--- src/rtl/muxn_rr_if.sv ---
// Channel-side and consumer-side signals of the N:1 round-robin / fixed-select mux.
// master drives the channels and z_ready; slave is the mux itself.
interface muxn_rr_if #(
   parameter int unsigned N  = 4,
   parameter int unsigned W  = 8,
   parameter int unsigned SW = $clog2(N)
);
   logic            mode;
   logic [SW-1:0]   sel;
   logic [N*W-1:0]  d;
   logic [N-1:0]    d_valid;
   logic [N-1:0]    d_ready;
   logic [W-1:0]    z;
   logic            z_valid;
   logic            z_ready;
   logic [SW-1:0]   z_src;

   modport master (
      output mode, sel, d, d_valid, z_ready,
      input  d_ready, z, z_valid, z_src
   );

   modport slave (
      input  mode, sel, d, d_valid, z_ready,
      output d_ready, z, z_valid, z_src
   );
endinterface

--- src/rtl/muxn_rr.sv ---
// N-channel W-bit stream mux with valid/ready handshake and a registered output stage.
// Selection is round-robin (mode=0) or fixed via sel (mode=1).
module muxn_rr #(
   parameter int unsigned N  = 4,
   parameter int unsigned W  = 8,
   parameter int unsigned SW = $clog2(N)
) (
   input logic        clk,
   input logic        rst,
   muxn_rr_if.slave   bus
);

   typedef enum logic [0:0] {StEmpty, StFull} state_e;

   state_e          state_q, state_d;
   logic [W-1:0]    z_q, z_d;
   logic [SW-1:0]   z_src_q, z_src_d;
   logic [SW-1:0]   ptr_q, ptr_d;
   logic [N-1:0]    d_ready;
   logic            ld;
   logic            gnt_vld;
   logic [SW-1:0]   gnt_idx;
   int unsigned     rr_idx;

   // Grant: first valid channel from ptr upward (wrapping), or sel when in fixed mode.
   always_comb begin
      gnt_vld = 1'b0;
      gnt_idx = '0;
      rr_idx  = 0;
      if (!bus.mode) begin
         for (int unsigned k = 0; k < N; k++) begin
            rr_idx = (32'(ptr_q) + k) % N;
            if (!gnt_vld && bus.d_valid[SW'(rr_idx)]) begin
               gnt_vld = 1'b1;
               gnt_idx = SW'(rr_idx);
            end
         end
      end else if (32'(bus.sel) < N) begin
         // sel >= N is only possible for non-power-of-two N and never grants
         if (bus.d_valid[bus.sel]) begin
            gnt_vld = 1'b1;
            gnt_idx = bus.sel;
         end
      end
   end

   // Output-stage FSM next state, load of z/z_src/ptr and channel ready.
   always_comb begin
      state_d = state_q;
      z_d     = z_q;
      z_src_d = z_src_q;
      ptr_d   = ptr_q;
      d_ready = '0;
      ld      = (state_q == StEmpty) || bus.z_ready;
      if (ld) begin
         if (gnt_vld) begin
            state_d          = StFull;
            z_d              = bus.d[32'(gnt_idx) * W +: W];
            z_src_d          = gnt_idx;
            d_ready[gnt_idx] = 1'b1;
            if (!bus.mode) begin
               // explicit wrap so non-power-of-two N never overflows into an invalid index
               ptr_d = (gnt_idx == SW'(N - 1)) ? '0 : gnt_idx + SW'(1);
            end
         end else begin
            state_d = StEmpty;
         end
      end
      // no handshake may complete while reset is asserted
      if (rst) begin
         d_ready = '0;
      end
   end

   // State register with synchronous reset.
   always_ff @(posedge clk) begin
      if (rst) begin
         state_q <= StEmpty;
         z_q     <= '0;
         z_src_q <= '0;
         ptr_q   <= '0;
      end else begin
         state_q <= state_d;
         z_q     <= z_d;
         z_src_q <= z_src_d;
         ptr_q   <= ptr_d;
      end
   end

   assign bus.d_ready = d_ready;
   assign bus.z       = z_q;
   assign bus.z_valid = (state_q == StFull);
   assign bus.z_src   = z_src_q;

endmodule

--- src/flat_wrapper.sv ---
// flat-port wrapper written by rule: the top's interface ports become plain ports
module muxn_rr_flat 
#(
   parameter int unsigned N  = 4,
   parameter int unsigned W  = 8,
   parameter int unsigned SW = $clog2(N)
)
  (clk, rst, bus_mode, bus_sel, bus_d, bus_d_valid, bus_z_ready, bus_d_ready, bus_z, bus_z_valid, bus_z_src);
  muxn_rr_if #(.N(N), .W(W), .SW(SW)) bus_i ();
  input logic clk;
  input logic rst;
  input wire logic [$bits(bus_i.mode)-1:0] bus_mode;
  input wire logic [$bits(bus_i.sel)-1:0] bus_sel;
  input wire logic [$bits(bus_i.d)-1:0] bus_d;
  input wire logic [$bits(bus_i.d_valid)-1:0] bus_d_valid;
  input wire logic [$bits(bus_i.z_ready)-1:0] bus_z_ready;
  output wire logic [$bits(bus_i.d_ready)-1:0] bus_d_ready;
  output wire logic [$bits(bus_i.z)-1:0] bus_z;
  output wire logic [$bits(bus_i.z_valid)-1:0] bus_z_valid;
  output wire logic [$bits(bus_i.z_src)-1:0] bus_z_src;
  assign bus_i.mode = bus_mode;
  assign bus_i.sel = bus_sel;
  assign bus_i.d = bus_d;
  assign bus_i.d_valid = bus_d_valid;
  assign bus_i.z_ready = bus_z_ready;
  assign bus_d_ready = bus_i.d_ready;
  assign bus_z = bus_i.z;
  assign bus_z_valid = bus_i.z_valid;
  assign bus_z_src = bus_i.z_src;
  muxn_rr #(.N(N), .W(W), .SW(SW)) u_core (.clk(clk), .rst(rst), .bus(bus_i));
endmodule
--- config.mk ---
export PLATFORM = ihp-sg13g2
export DESIGN_NAME = muxn_rr_flat
export DESIGN_NICKNAME = d
export VERILOG_FILES = /design/src/rtl/muxn_rr_if.sv /design/src/rtl/muxn_rr.sv /design/src/flat_wrapper.sv
export SDC_FILE = /design/constraint.sdc
export NUM_CORES = 1
export LEC_CHECK = 0
export ABC_AREA = 1
export BUFFER_PORTS_ARGS = -buffer_cell sg13g2_buf_2
export CAP_MARGIN = 5
export CORE_MARGIN = 25
export CORE_UTILIZATION = 45
export CTS_CLUSTER_DIAMETER = 30
export DETAILED_ROUTE_END_ITERATION = 6
export MAX_ROUTING_LAYER = Metal4
export PLACE_DENSITY = 0.75
export SKIP_CTS_REPAIR_TIMING = 1
export SYNTH_ARGS = -nofsm -noshare
export SYNTH_HDL_FRONTEND = slang
export SYNTH_SLANG_ARGS = --single-unit
--- constraint.sdc ---
create_clock -name clk -period 1.3 [get_ports clk]
set_clock_uncertainty 0.05 [all_clocks]
set_input_delay 0.065 -clock clk [delete_from_list [all_inputs] [get_ports clk]]
set_output_delay 0.065 -clock clk [all_outputs]
set_load 0.02 [all_outputs]
Word-level counts from Yosys, hierarchy flattened
Cells that the tools add are included.

word-level totals
  flip-flop bits (word level) = 13
  logic and storage cells = 61
  ROM bits = 0
  output and inout port bits = 15
  bits in latches = 0
  input bits = 42
  memories kept = 0
  memory bits (writable) = 0

cells by class
  bitwise logic cells = 2
  $add $sub $neg = 4
  div/mod/pow operators = 0
  reduce and logical (&&, ||, !) cells = 10
  shifts and indexed selects = 1
  $lt $le $gt $ge = 7
  equal/unequal tests = 1
  mux-type cells = 32
  multipliers = 0

operator list
  kind                 number
  $shiftx 32x6->8      1
  $lt 2x3->1 const B   6
  $mux 1               16
  $mux 2               7
  $mux 4               3
  $bmux 1 s2           5
  $add 2x1->2 const B  2
  $add 2x2->2 const B  2
  $logic_and 1x1->1    4
  $logic_not 1->1      3
  $reduce_and 3->1     1
  $demux 1 s2          1
  $eq 2x2->1 const B   1
  $ge 2x1->1 const B   1
  $not 1->1            2
  $reduce_and 2->1     1
  $logic_or 1x1->1     1

Longest topological paths before layout
Gate-level depths: netlist (run 1).

  word-level depth = 23
  depth in mapped cells = 16
  depth with buffers taken out = 15

Worst setup path after synthesis (run 1)
No wires, ideal clock.

  path kind = reg2out
  from = register u_core.ptr_q[0]
  to = output bus_d_ready[0]
  arrival = 1224 ps
  data required time = 1185 ps
  buffers on the path = 2
  slack = -39 ps
  stages on the path, launching flop included = 13
  cells stage by stage = dfrbpq_1 buf_8 xnor2_1 nand2_2 nand2_2 nor2_1 nand2_1 nor2b_1 nor2b_2 buf_8 nor2_2 inv_1 nor3_1

between the ends
  word-level cells in the longest chain between the ends = 23
  elaborated cells between the ends (all ways) = 38
  those cells by class = add/sub (3); order compare (2); mux (26); reduce/logical (7)

RTL lines
  what                                                                   line                RTL
  start, declared                                                        muxn_rr.sv:18       logic [SW-1:0] ptr_q, ptr_d;
  start signal, assigned                                                 muxn_rr.sv:86       ptr_q <= ptr_d;
  $bmux 1 s2                                                             muxn_rr.sv:33       if (!gnt_vld && bus.d_valid[SW'(rr_idx)]) begin
  $mux 1 (not written as such)                                           muxn_rr.sv:33
  $mux 1                                                                 muxn_rr.sv:33
  $mux 1                                                                 muxn_rr.sv:30       if (!bus.mode) begin
  $logic_not 1->1                                                        muxn_rr.sv:33
  $logic_and 1x1->1                                                      muxn_rr.sv:33
  $mux 1                                                                 muxn_rr.sv:33
  $mux 1                                                                 muxn_rr.sv:30
  (+7 left out)                                                          n/a
  $mux 2                                                                 muxn_rr.sv:30
  $lt 2x3->1 (not written as such) / $ge 2x1->1 (equally long branches)  muxn_rr.sv:60       d_ready[gnt_idx] = 1'b1;
  $logic_and 1x1->1 (not written as such)                                muxn_rr.sv:60
  $mux 1 (not written as such)                                           muxn_rr.sv:60
  $demux 1 s2                                                            muxn_rr.sv:60
  $mux 4 *                                                               muxn_rr.sv:56       if (gnt_vld) begin
  $mux 4 *                                                               muxn_rr.sv:55       if (ld) begin
  $mux 4 *                                                               muxn_rr.sv:70       if (rst) begin
  end, declared                                                          flat_wrapper.sv:17  output wire logic [$bits(bus_i.d_ready)-1:0] bus_d_ready;

Mark *: on every way between the ends. The rest lies on a longest branch, timed or not. The select of a mux whose other input is x is not followed.

Worst setup path in the final report (run 1)
  from = register u_core.ptr_q[0]
  to = output bus_d_ready[1]

The elaborated chain is that of the path after synthesis.

==> impl_metrics.csv, run 1 <==
group,metric,value,unit
cts,ctsHtreeMaxLevel,1,
critical_path,critPathCaptureType,"output port",
critical_path,slowest_delay,200,ps
route,drtIter0Drc,129,
power,p_int,1.07,mW
cts,insertion_delay,170,ps
synth,yosysWarnings,1,
synth,synthDistinctLibCells,24,
global_routing,grt_pass1_vias,1551,
finish,final_core_util,0.714,
power,combinationalPowerShare,0.492,
cts,clk_pin_slew,50,ps
critical_path,slowest_stage,"dfrbpq_2",
timing,hold_viol,0,
global_routing,grt_pass1_wl,9320,µm
route,postRouteAntennaNets,0,
global_routing,overflow,0,
finish,finalNetCount,357,
floorplanning,tap-cell-count,0,
critical_path,startpoint,"u_core.ptr_q[0]",
floorplanning,dieWidth,121,µm
critical_path,cp_max_fo,7,
critical_path,critPathTopFamily,"simple AND/OR/NAND/NOR gates",
power,power_density,464,mW/mm²
place,place_congestion,0.640,
floorplanning,start_util,0.477,
power,seq_power_share,0.398,
cts,cts_tree,"built",
critical_path,cp-start-kind,"flip-flop",
power,switching_power,519,µW
timing,worst_slack,-369,ps
timing,drv_fanout,0,
synth,ys_seq_area_frac,0.278,
synth,synth_seq_cells,13,
timing,maxSlewViolCount,0,
power,vdd_drop_max,5.66,mV
power,total_leakage_power,106,nW
timing,fmax,0.599,GHz
timing,grt_setup_unrepaired,"yes",
timing,setup_tns,-3660,ps
cts,clk_path_buf_depth,2,
critical_path,cp_cell_sequence,"buf_8 > xnor2_1 > nand2_2 > buf_1 > nand3_1 > buf_1 > nand2_1 > nand2_1 > nor2_2 > nor2b_2 > buf_2 > nor3_1 > buf_2",
hold_path,hold_start,"rst",
route,firstDrtPassIters,4,
finish,n_antenna_cell,0,
timing,fin_crit_sh,1.28,
power,p_total,1.59,mW
place,portBuffers,56,
run_status,violations,"setup timing",
power,sw_frac_of_total,0.326,
run_status,status,"finished with violations",
finish,design_area,0.00343,mm²
timing,setup_viol,16,
place,post_dp_cell_area,0.00306,mm²
synth,synthCells,205,
floorplanning,core-area,0.00480,mm²
synth,synth_area_per_cell,11.2,µm²
power,clkPwrFrac,0.110,
hold_path,hold_path_class,"input port to flip-flop",
floorplanning,io_pins,57,
critical_path,timing_worst_setup_path_type,"flip-flop to output port",
timing,period_needed,1670,ps
global_routing,antenna_found_initial,0,
synth,syn_area,0.00229,mm²
finish,drive_above_1_share,0.398,
timing,tightest_slew,203,ps
critical_path,cp.required,1190,ps
route,vias,1590,
place,hpwl,5270,µm
critical_path,crit_arrival,1550,ps
flow_run,drv_cap,0,
cts,root_buffer,"buf_4",
route,vias_per_cell,5.06,
route,routed_wl,6650,µm
floorplanning,die_area,0.0147,mm²
global_routing,grt_use_total,0.0793,
floorplanning,fp.dieH,121,µm
critical_path,timing.rr.start,"u_core.ptr_q[0]",
cts,cts_sinks,13,
timing,slew-limit-headroom,0.919,
finish,syn2layout_area_growth,49.7,%
floorplanning,core.rowCount,18,
route,wl_per_cell,21.2,µm
cts,numCtsBuffers,3,
global_routing,grt_max_degree,9,
critical_path,crit_buf_inv,5,
route,drc,0,
[synth_stat cells]
cell type,instances,area [µm²]
nand2_1,41,298
nand3_1,31,281
inv_1,25,136
a21oi_1,22,200
nor2_1,18,131
nor2b_1,16,145
dfrbpq_1,13,637
nand2_2,7,76.2
nor3_1,6,54.4
nor2b_2,5,63.5
o21ai_1,4,36.3
buf_8,3,70.8
buf_2,2,18.1
nand2b_1,2,18.1
a21o_1,1,12.7
buf_1,1,7.26
buf_4,1,14.5
inv_8,1,18.1
nand3b_1,1,12.7
nand4_1,1,10.9
nor2_2,1,10.9
tiehi,1,7.26
xnor2_1,1,14.5
xor2_1,1,14.5
[placed cells by master (no fill, tap or decap), types with 9 or more instances in the layout]
cell type	count
buf_2	64
nand3_1	31
nand2_1	30
buf_1	27
inv_1	24
a21oi_1	19
nand2_2	18
tiehi	13
nor2b_1	12
dfrbpq_1	11
nor2_2	10
nor2_1	9
nor2b_2	9
[registers in the layout, indices dropped and copies added, names as in the netlist]
| name | cells |
|---|---|
| u_core.bus.z_valid | 1 |
| u_core.bus.z | 8 |
| u_core.bus.z_src | 2 |
| u_core.ptr_q | 2 |
[cells by family (layout without fill, tap and decap cells)]
kind of cell           Yosys count  after routing  share of synthesized area
AND/OR/NAND/NOR                129            129                      0.481
AO/OA/AOI/OAI                   27             27                      0.109
XOR/XNOR                         2              2                     0.0127
flip-flops                      13             13                      0.278
other                            1             13                    0.00317
buffers and inverters           33            130                      0.116
[metal layers]
metal   share of wire  wire length (µm)  track usage  vias to the layer above
Metal5              0                 0            -                        -
Metal4          0.038               254            0                        0
Metal3           0.40              2660       0.0908                       36
Metal2           0.56              3740        0.144                      680
Metal1              -                 -            -                      874
[area by class of cell]
class / instances / area, µm²
Clock buffer: 3 / 43.5
Clock inverter: 1 / 5.44
Fill cell: 263 / 1380
Inverter: 26 / 169
Multi-Input combinational cell: 158 / 1510
Sequential cell: 13 / 640
Tie cell: 13 / 94.3
Timing Repair Buffer: 100 / 962
[power by group through the flow]
| stage | Combinational [mW] | Sequential (mW) | Clock (mW) |
|---|---|---|---|
| final | 0.783 | 0.633 | 0.175 |
| after global routing | 0.859 | 0.638 | 0.195 |
| after CTS | 0.620 | 0.632 | 0.181 |
| after detailed placement | 0.618 | 0.640 | 0 |
| after global placement | 0.615 | 0.638 | 0 |
| after floorplan | 0.377 | 0.664 | 0 |
[stage by stage]
step | hold WS, ps | cells | setup slack, ps
global placement | 202 | 297 | -153
detailed placement | 199 | 297 | -162
CTS | 11.6 | 301 | -364
global route | 15.8 | 314 | -460
floorplan | 166 | 217 | 2.37
finish | 17.0 | 314 | -369
[worst register-to-register path, delay by kind of cell, from the launching register on]
family	cells	stage delay, ps
xor gates and xnor gates	1	160
and+or+nand+nor	10	630
buffers and inverters	5	420
DFF	1	200
[path summary, 6_finish.rpt]
| kind | slack, ps | endpoint | cells after the start |
|---|---|---|---|
| max reg2reg | -280 | u_core.bus.z[3] | 16 |
| min | 20 | u_core.bus.z_valid | 2 |
| min reg2reg | 290 | u_core.bus.z_src[1] | 2 |
| max | -370 | bus_d_ready[1] | 13 |
(Power assumes the default switching activity.)
==> inputs of run 2 (changes only) <==
CORE_MARGIN = 24   (was 25)
==> run 2 against run 1 <==
The run still ends with setup timing unresolved. Combinational power grew 2.6%. Global-route usage grew 0.095 points. Largest power group unchanged. Register-to-register slack gained 50 ps. Critical path depth grew 1. Largest cell class unchanged. Clock-buffer cell count is the same. Final area grew 2.4%. Flip-flop and latch count is the same. Worst hold slack lost 1.2 ps. Non-clock buffer count grew 1.
==> impl_metrics.csv, run 2 (synthesized netlist as in run 1, its figures left out) <==
group,metric,value,unit
run_status,status,"finished with violations",
run_status,violations,"setup timing",
hold_path,hold_path_class,"input port to flip-flop",
timing,drv_fanout,0,
finish,final_core_util,0.726,
critical_path,cp.required,1190,ps
finish,multi_input_area,0.00150,mm²
place,post-place-ws,-183,ps
floorplanning,die_area,0.0142,mm²
critical_path,critPathCaptureType,"output port",
route,wl_metal3,2630,µm
cts,cts_sinks,13,
critical_path,cp-start-kind,"flip-flop",
hold_path,hold_start,"rst",
global_routing,grt_pass1_wl,9320,µm
route,drtIter0Drc,71,
route,wl_per_cell,21.0,µm
floorplanning,fp.dieH,119,µm
critical_path,cp_max_fo,6,
timing,hold_slack,15.7,ps
cts,numCtsBuffers,3,
floorplanning,core-area,0.00483,mm²
cts,ctsHtreeMaxLevel,1,
place,portBuffers,56,
route,postRouteAntennaNets,0,
power,power_density,460,mW/mm²
route,firstDrtPassIters,4,
cts,clk_pin_slew,50,ps
route,wl_metal2,3810,µm
place,place_congestion,0.643,
route,vias_per_cell,5.12,
cts,cts_tree,"built",
timing,maxSlewViolCount,0,
finish,largest_reg_flops,8,
route,drc,0,
finish,finalNetCount,358,
finish,final_cell_mix,"buf_2, nand3_1, nand2_1",
timing,slew-limit-headroom,0.932,
route,vias,1613,
power,total_leakage_power,106,nW
floorplanning,dieWidth,119,µm
floorplanning,io_pins,57,
timing,fin_crit_sh,1.21,
global_routing,grt_pass1_vias,1606,
cts,root_buffer,"buf_4",
timing,grt_setup_unrepaired,"yes",
cts,clk_path_buf_depth,2,
finish,final_common_cell,"buf_2",
floorplanning,start_util,0.473,
finish,syn2layout_area_growth,53.3,%
global_routing,antenna_found_initial,0,
finish,n_antenna_cell,0,
finish,drive_above_1_share,0.400,
route,routed_wl,6600,µm
finish,fillers,262,
global_routing,grt_max_degree,9,
global_routing,grt_use_total,0.0803,
critical_path,crit_arrival,1460,ps
floorplanning,core.rowCount,18,
critical_path,timing.rr.start,"u_core.ptr_q[0]",
floorplanning,tap-cell-count,0,
timing,tightest_slew,171,ps
timing,hold_viol,0,
finish,seqCellArea,640,µm²
critical_path,startpoint,"u_core.ptr_q[0]",
cts,insertion_delay,170,ps
power,vdd_drop_max,5.04,mV
route,dr_wl_metal4,161,µm
timing,fmax,0.633,GHz
place,hpwl,5160,µm
timing,worst_slack,-279,ps
timing,period_needed,1580,ps
timing,setup_viol,15,
critical_path,timing_worst_setup_path_type,"flip-flop to output port",
flow_run,drv_cap,0,
global_routing,overflow,0,
## run 2: worst paths after layout
path	to	slack [ps]	depth (start not counted)
worst max-delay path	bus_d_ready[0]	-280	14
worst min-delay path	u_core.bus.z_valid	20	2
worst max register to register	u_core.bus.z[3]	-230	16
worst min register to register	u_core.bus.z_src[0]	280	2
## run 2: final cells by class
type,count,area share
tie cells,13,0.0269
repair buffers,101,0.298
clock buffers,3,0.0124
flip-flops and latches,13,0.183
clock inverters,1,0.00155
inverters,26,0.0491
multi-input cells,158,0.429
## run 2: worst max-delay path: stages (launching register included)
cell      delay, ps
dfrbpq_2        200
buf_8            90
xnor2_1         130
buf_2           110
nor2_2           70
nor2_2           40
nand2_2          40
nand3_1          80
nand2_1          60
nand2_2          80
nor2_2           80
buf_8            80
inv_4            20
nor3_2           80
buf_2           110
## run 2: power by group
part / internal, mW / switching, mW / total (mW)
clock: 0.0876 / 0.0900 / 0.178
sequential: 0.613 / 0.0212 / 0.634
combinational: 0.392 / 0.412 / 0.803
## run 2: per-stage QoR
| stage | cells | setup TNS, ps | area (µm²) | power, mW |
|---|---|---|---|---|
| after floorplan | 217 | 0 | 2380 | 1.04 |
| after global placement | 298 | -1420 | 3070 | 1.25 |
| after detailed placement | 298 | -1840 | 3070 | 1.26 |
| after CTS | 302 | -2900 | 3120 | 1.44 |
| after global routing | 315 | -4540 | 3510 | 1.71 |
| final | 315 | -2830 | 3510 | 1.61 |
## run 2: metal layers
layer   global-route usage  part of all wire  vias up
Metal1                   -                 -      873
Metal4                   0             0.024        0
Metal2               0.151              0.58      704
Metal3              0.0875              0.40       36
Metal5                   -                 0        -
==> inputs of run 3 (changes only) <==
CELL_PAD_IN_SITES_DETAIL_PLACEMENT = 0   (was not set)
CELL_PAD_IN_SITES_GLOBAL_PLACEMENT = 2   (was not set)
CORE_UTILIZATION = 25   (was 45)
PLACE_DENSITY = 0.76   (was 0.75)
==> run 3 against run 2 <==
The flow still finishes with violations (setup timing). Sequential share of layout area is 0.25 points higher. Power is 2.2% lower. First-iteration DRC count is 46% higher. Core utilization is 33 points lower. Die area is 45% higher. Global-route usage is 2.1 points lower. Sequential power hardly changed.
==> impl_metrics.csv, run 3 (synthesized netlist as in run 1, its figures left out) <==
group,metric,value,unit
run_status,status,"finished with violations",
run_status,violations,"setup timing",
critical_path,cp-start-kind,"flip-flop",
cts,clk_path_buf_depth,2,
critical_path,cp_cell_sequence,"buf_1 > xnor2_1 > nand2_2 > inv_2 > nor2_2 > nand2_2 > buf_1 > nor2b_2 > nor2_2 > nor2b_2 > buf_2 > buf_8 > nor3_2 > buf_2",
global_routing,grt_use_total,0.0590,
floorplanning,core-area,0.00867,mm²
finish,final_cell_mix,"buf_2, nand3_1, nand2_1",
critical_path,r2r_cells,15,
floorplanning,core.rowCount,24,
global_routing,antenna_found_initial,0,
timing,setup_viol,14,
critical_path,critical_path_depth,14,
timing,maxSlewViolCount,0,
timing,drv_fanout,0,
global_routing,grt_pass1_wl,9850,µm
cts,insertion_delay,180,ps
cts,cts_tree,"built",
finish,drive_above_1_share,0.399,
timing,hold_viol,0,
route,wl_per_cell,21.4,µm
cts,ctsHtreeMaxLevel,1,
critical_path,reg2reg_slack,-240,ps
hold_path,hold_path_class,"input port to flip-flop",
flow_run,drv_cap,0,
timing,setup_tns,-3110,ps
critical_path,cp.required,1190,ps
floorplanning,fp.dieH,144,µm
cts,cts_sinks,13,
finish,largest_reg_flops,8,
global_routing,overflow,0,
critical_path,regToRegEndpoint,"u_core.bus.z[2]",
finish,syn2layout_area_growth,50.8,%
critical_path,startpoint,"u_core.ptr_q[0]",
place,post_dp_cell_area,0.00310,mm²
floorplanning,tap-cell-count,0,
timing,fin_crit_sh,1.22,
critical_path,slowest_stage,"dfrbpq_2",
route,firstDrtPassIters,4,
route,postRouteAntennaNets,0,
power,total_leakage_power,338,nW
cts,clk_pin_slew,50,ps
route,vias_per_cell,4.96,
critical_path,cp-endpoint,"bus_d_ready[1]",
finish,n_antenna_cell,0,
timing,worst_slack,-290,ps
timing,fmax,0.629,GHz
critical_path,cp_max_fo,3,
place,portBuffers,56,
timing,slew-limit-headroom,0.917,
timing,period_needed,1590,ps
floorplanning,io_pins,57,
floorplanning,start_util,0.264,
cts,root_buffer,"buf_4",
global_routing,grt_max_degree,9,
route,routed_wl,6700,µm
timing,tightest_slew,208,ps
finish,design_area,0.00345,mm²
critical_path,timing.rr.start,"u_core.ptr_q[0]",
critical_path,critPathTopFamily,"buffers and inverters",
cts,numCtsBuffers,3,
critical_path,critPathCaptureType,"output port",
route,drtIter0Drc,104,
route,vias,1551,
power,vdd_drop_max,3.51,mV
place,place_congestion,0.640,
place,hpwl,5620,µm
critical_path,crit_buf_inv,6,
finish,finalNetCount,356,
floorplanning,dieWidth,144,µm
critical_path,slowest_delay,210,ps
floorplanning,die_area,0.0206,mm²
finish,final_common_cell,"buf_2",
route,drc,0,
critical_path,crit_arrival,1470,ps
timing,grt_setup_unrepaired,"yes",
power,power_density,458,mW/mm²
global_routing,grt_pass1_vias,1648,
critical_path,timing_worst_setup_path_type,"flip-flop to output port",
run 3: cell count changes in the layout (fill, tap and decap cells not counted), sizes merged:
| cell | delta |
|---|---|
| dlygate4sd3 | +1 |
| buf | -3 |
run 3: layout make-up:
type                    instances  area, µm²
inverters                      26        161
tie cells                      13       94.3
clock buffers                   3       43.5
repair buffers                 99        991
fillers                       610       5210
flip-flops and latches         13        639
clock inverters                 1       5.44
multi-input cells             158       1520
run 3: tightest hold or removal path, cell delays in order:
cell and delay (ps):
buf_2 50, nand2b_1 110, a21oi_1 70
run 3: worst min-delay path by stage:
stage,startpoint,end,slack [ps],cells past startpoint
2_1_floorplan,rst,u_core.bus.z_src[0],170,3
3_3_place_gp,rst,u_core.bus.z_valid,180,2
3_5_place_dp,rst,u_core.bus.z_valid,180,2
4_1_cts,rst,u_core.bus.z_valid,-20,2
5_1_grt,bus_z_ready,u_core.bus.z_valid,100,3
6_report,bus_z_ready,u_core.bus.z_valid,90,3
run 3: routing by layer:
metal / routed length (µm) / GRT usage / share of wire / up-vias
Metal1: - / - / - / 871
Metal2: 3680 / 0.102 / 0.55 / 657
Metal3: 2880 / 0.0714 / 0.43 / 23
Metal4: 144 / 0 / 0.021 / 0
Metal5: 0 / - / 0 / -
run 3: per-stage QoR:
stage | std cells | setup slack (ps) | hold WS [ps] | total power [mW] | util
after floorplan | 217 | 2.37 | 166 | 1.04 | -
after global placement | 301 | -211 | 180 | 1.28 | 0.358
after detailed placement | 301 | -213 | 183 | 1.27 | 0.358
after CTS | 305 | -374 | -15.2 | 1.47 | 0.364
after global routing | 313 | -438 | 104 | 1.70 | 0.398
final | 313 | -290 | 94.6 | 1.58 | 0.398
run 3: report_power, final:
group,switching (mW),internal (mW),total [mW]
clock network,0.0999,0.0879,0.188
registers,0.0208,0.611,0.632
logic,0.394,0.365,0.759
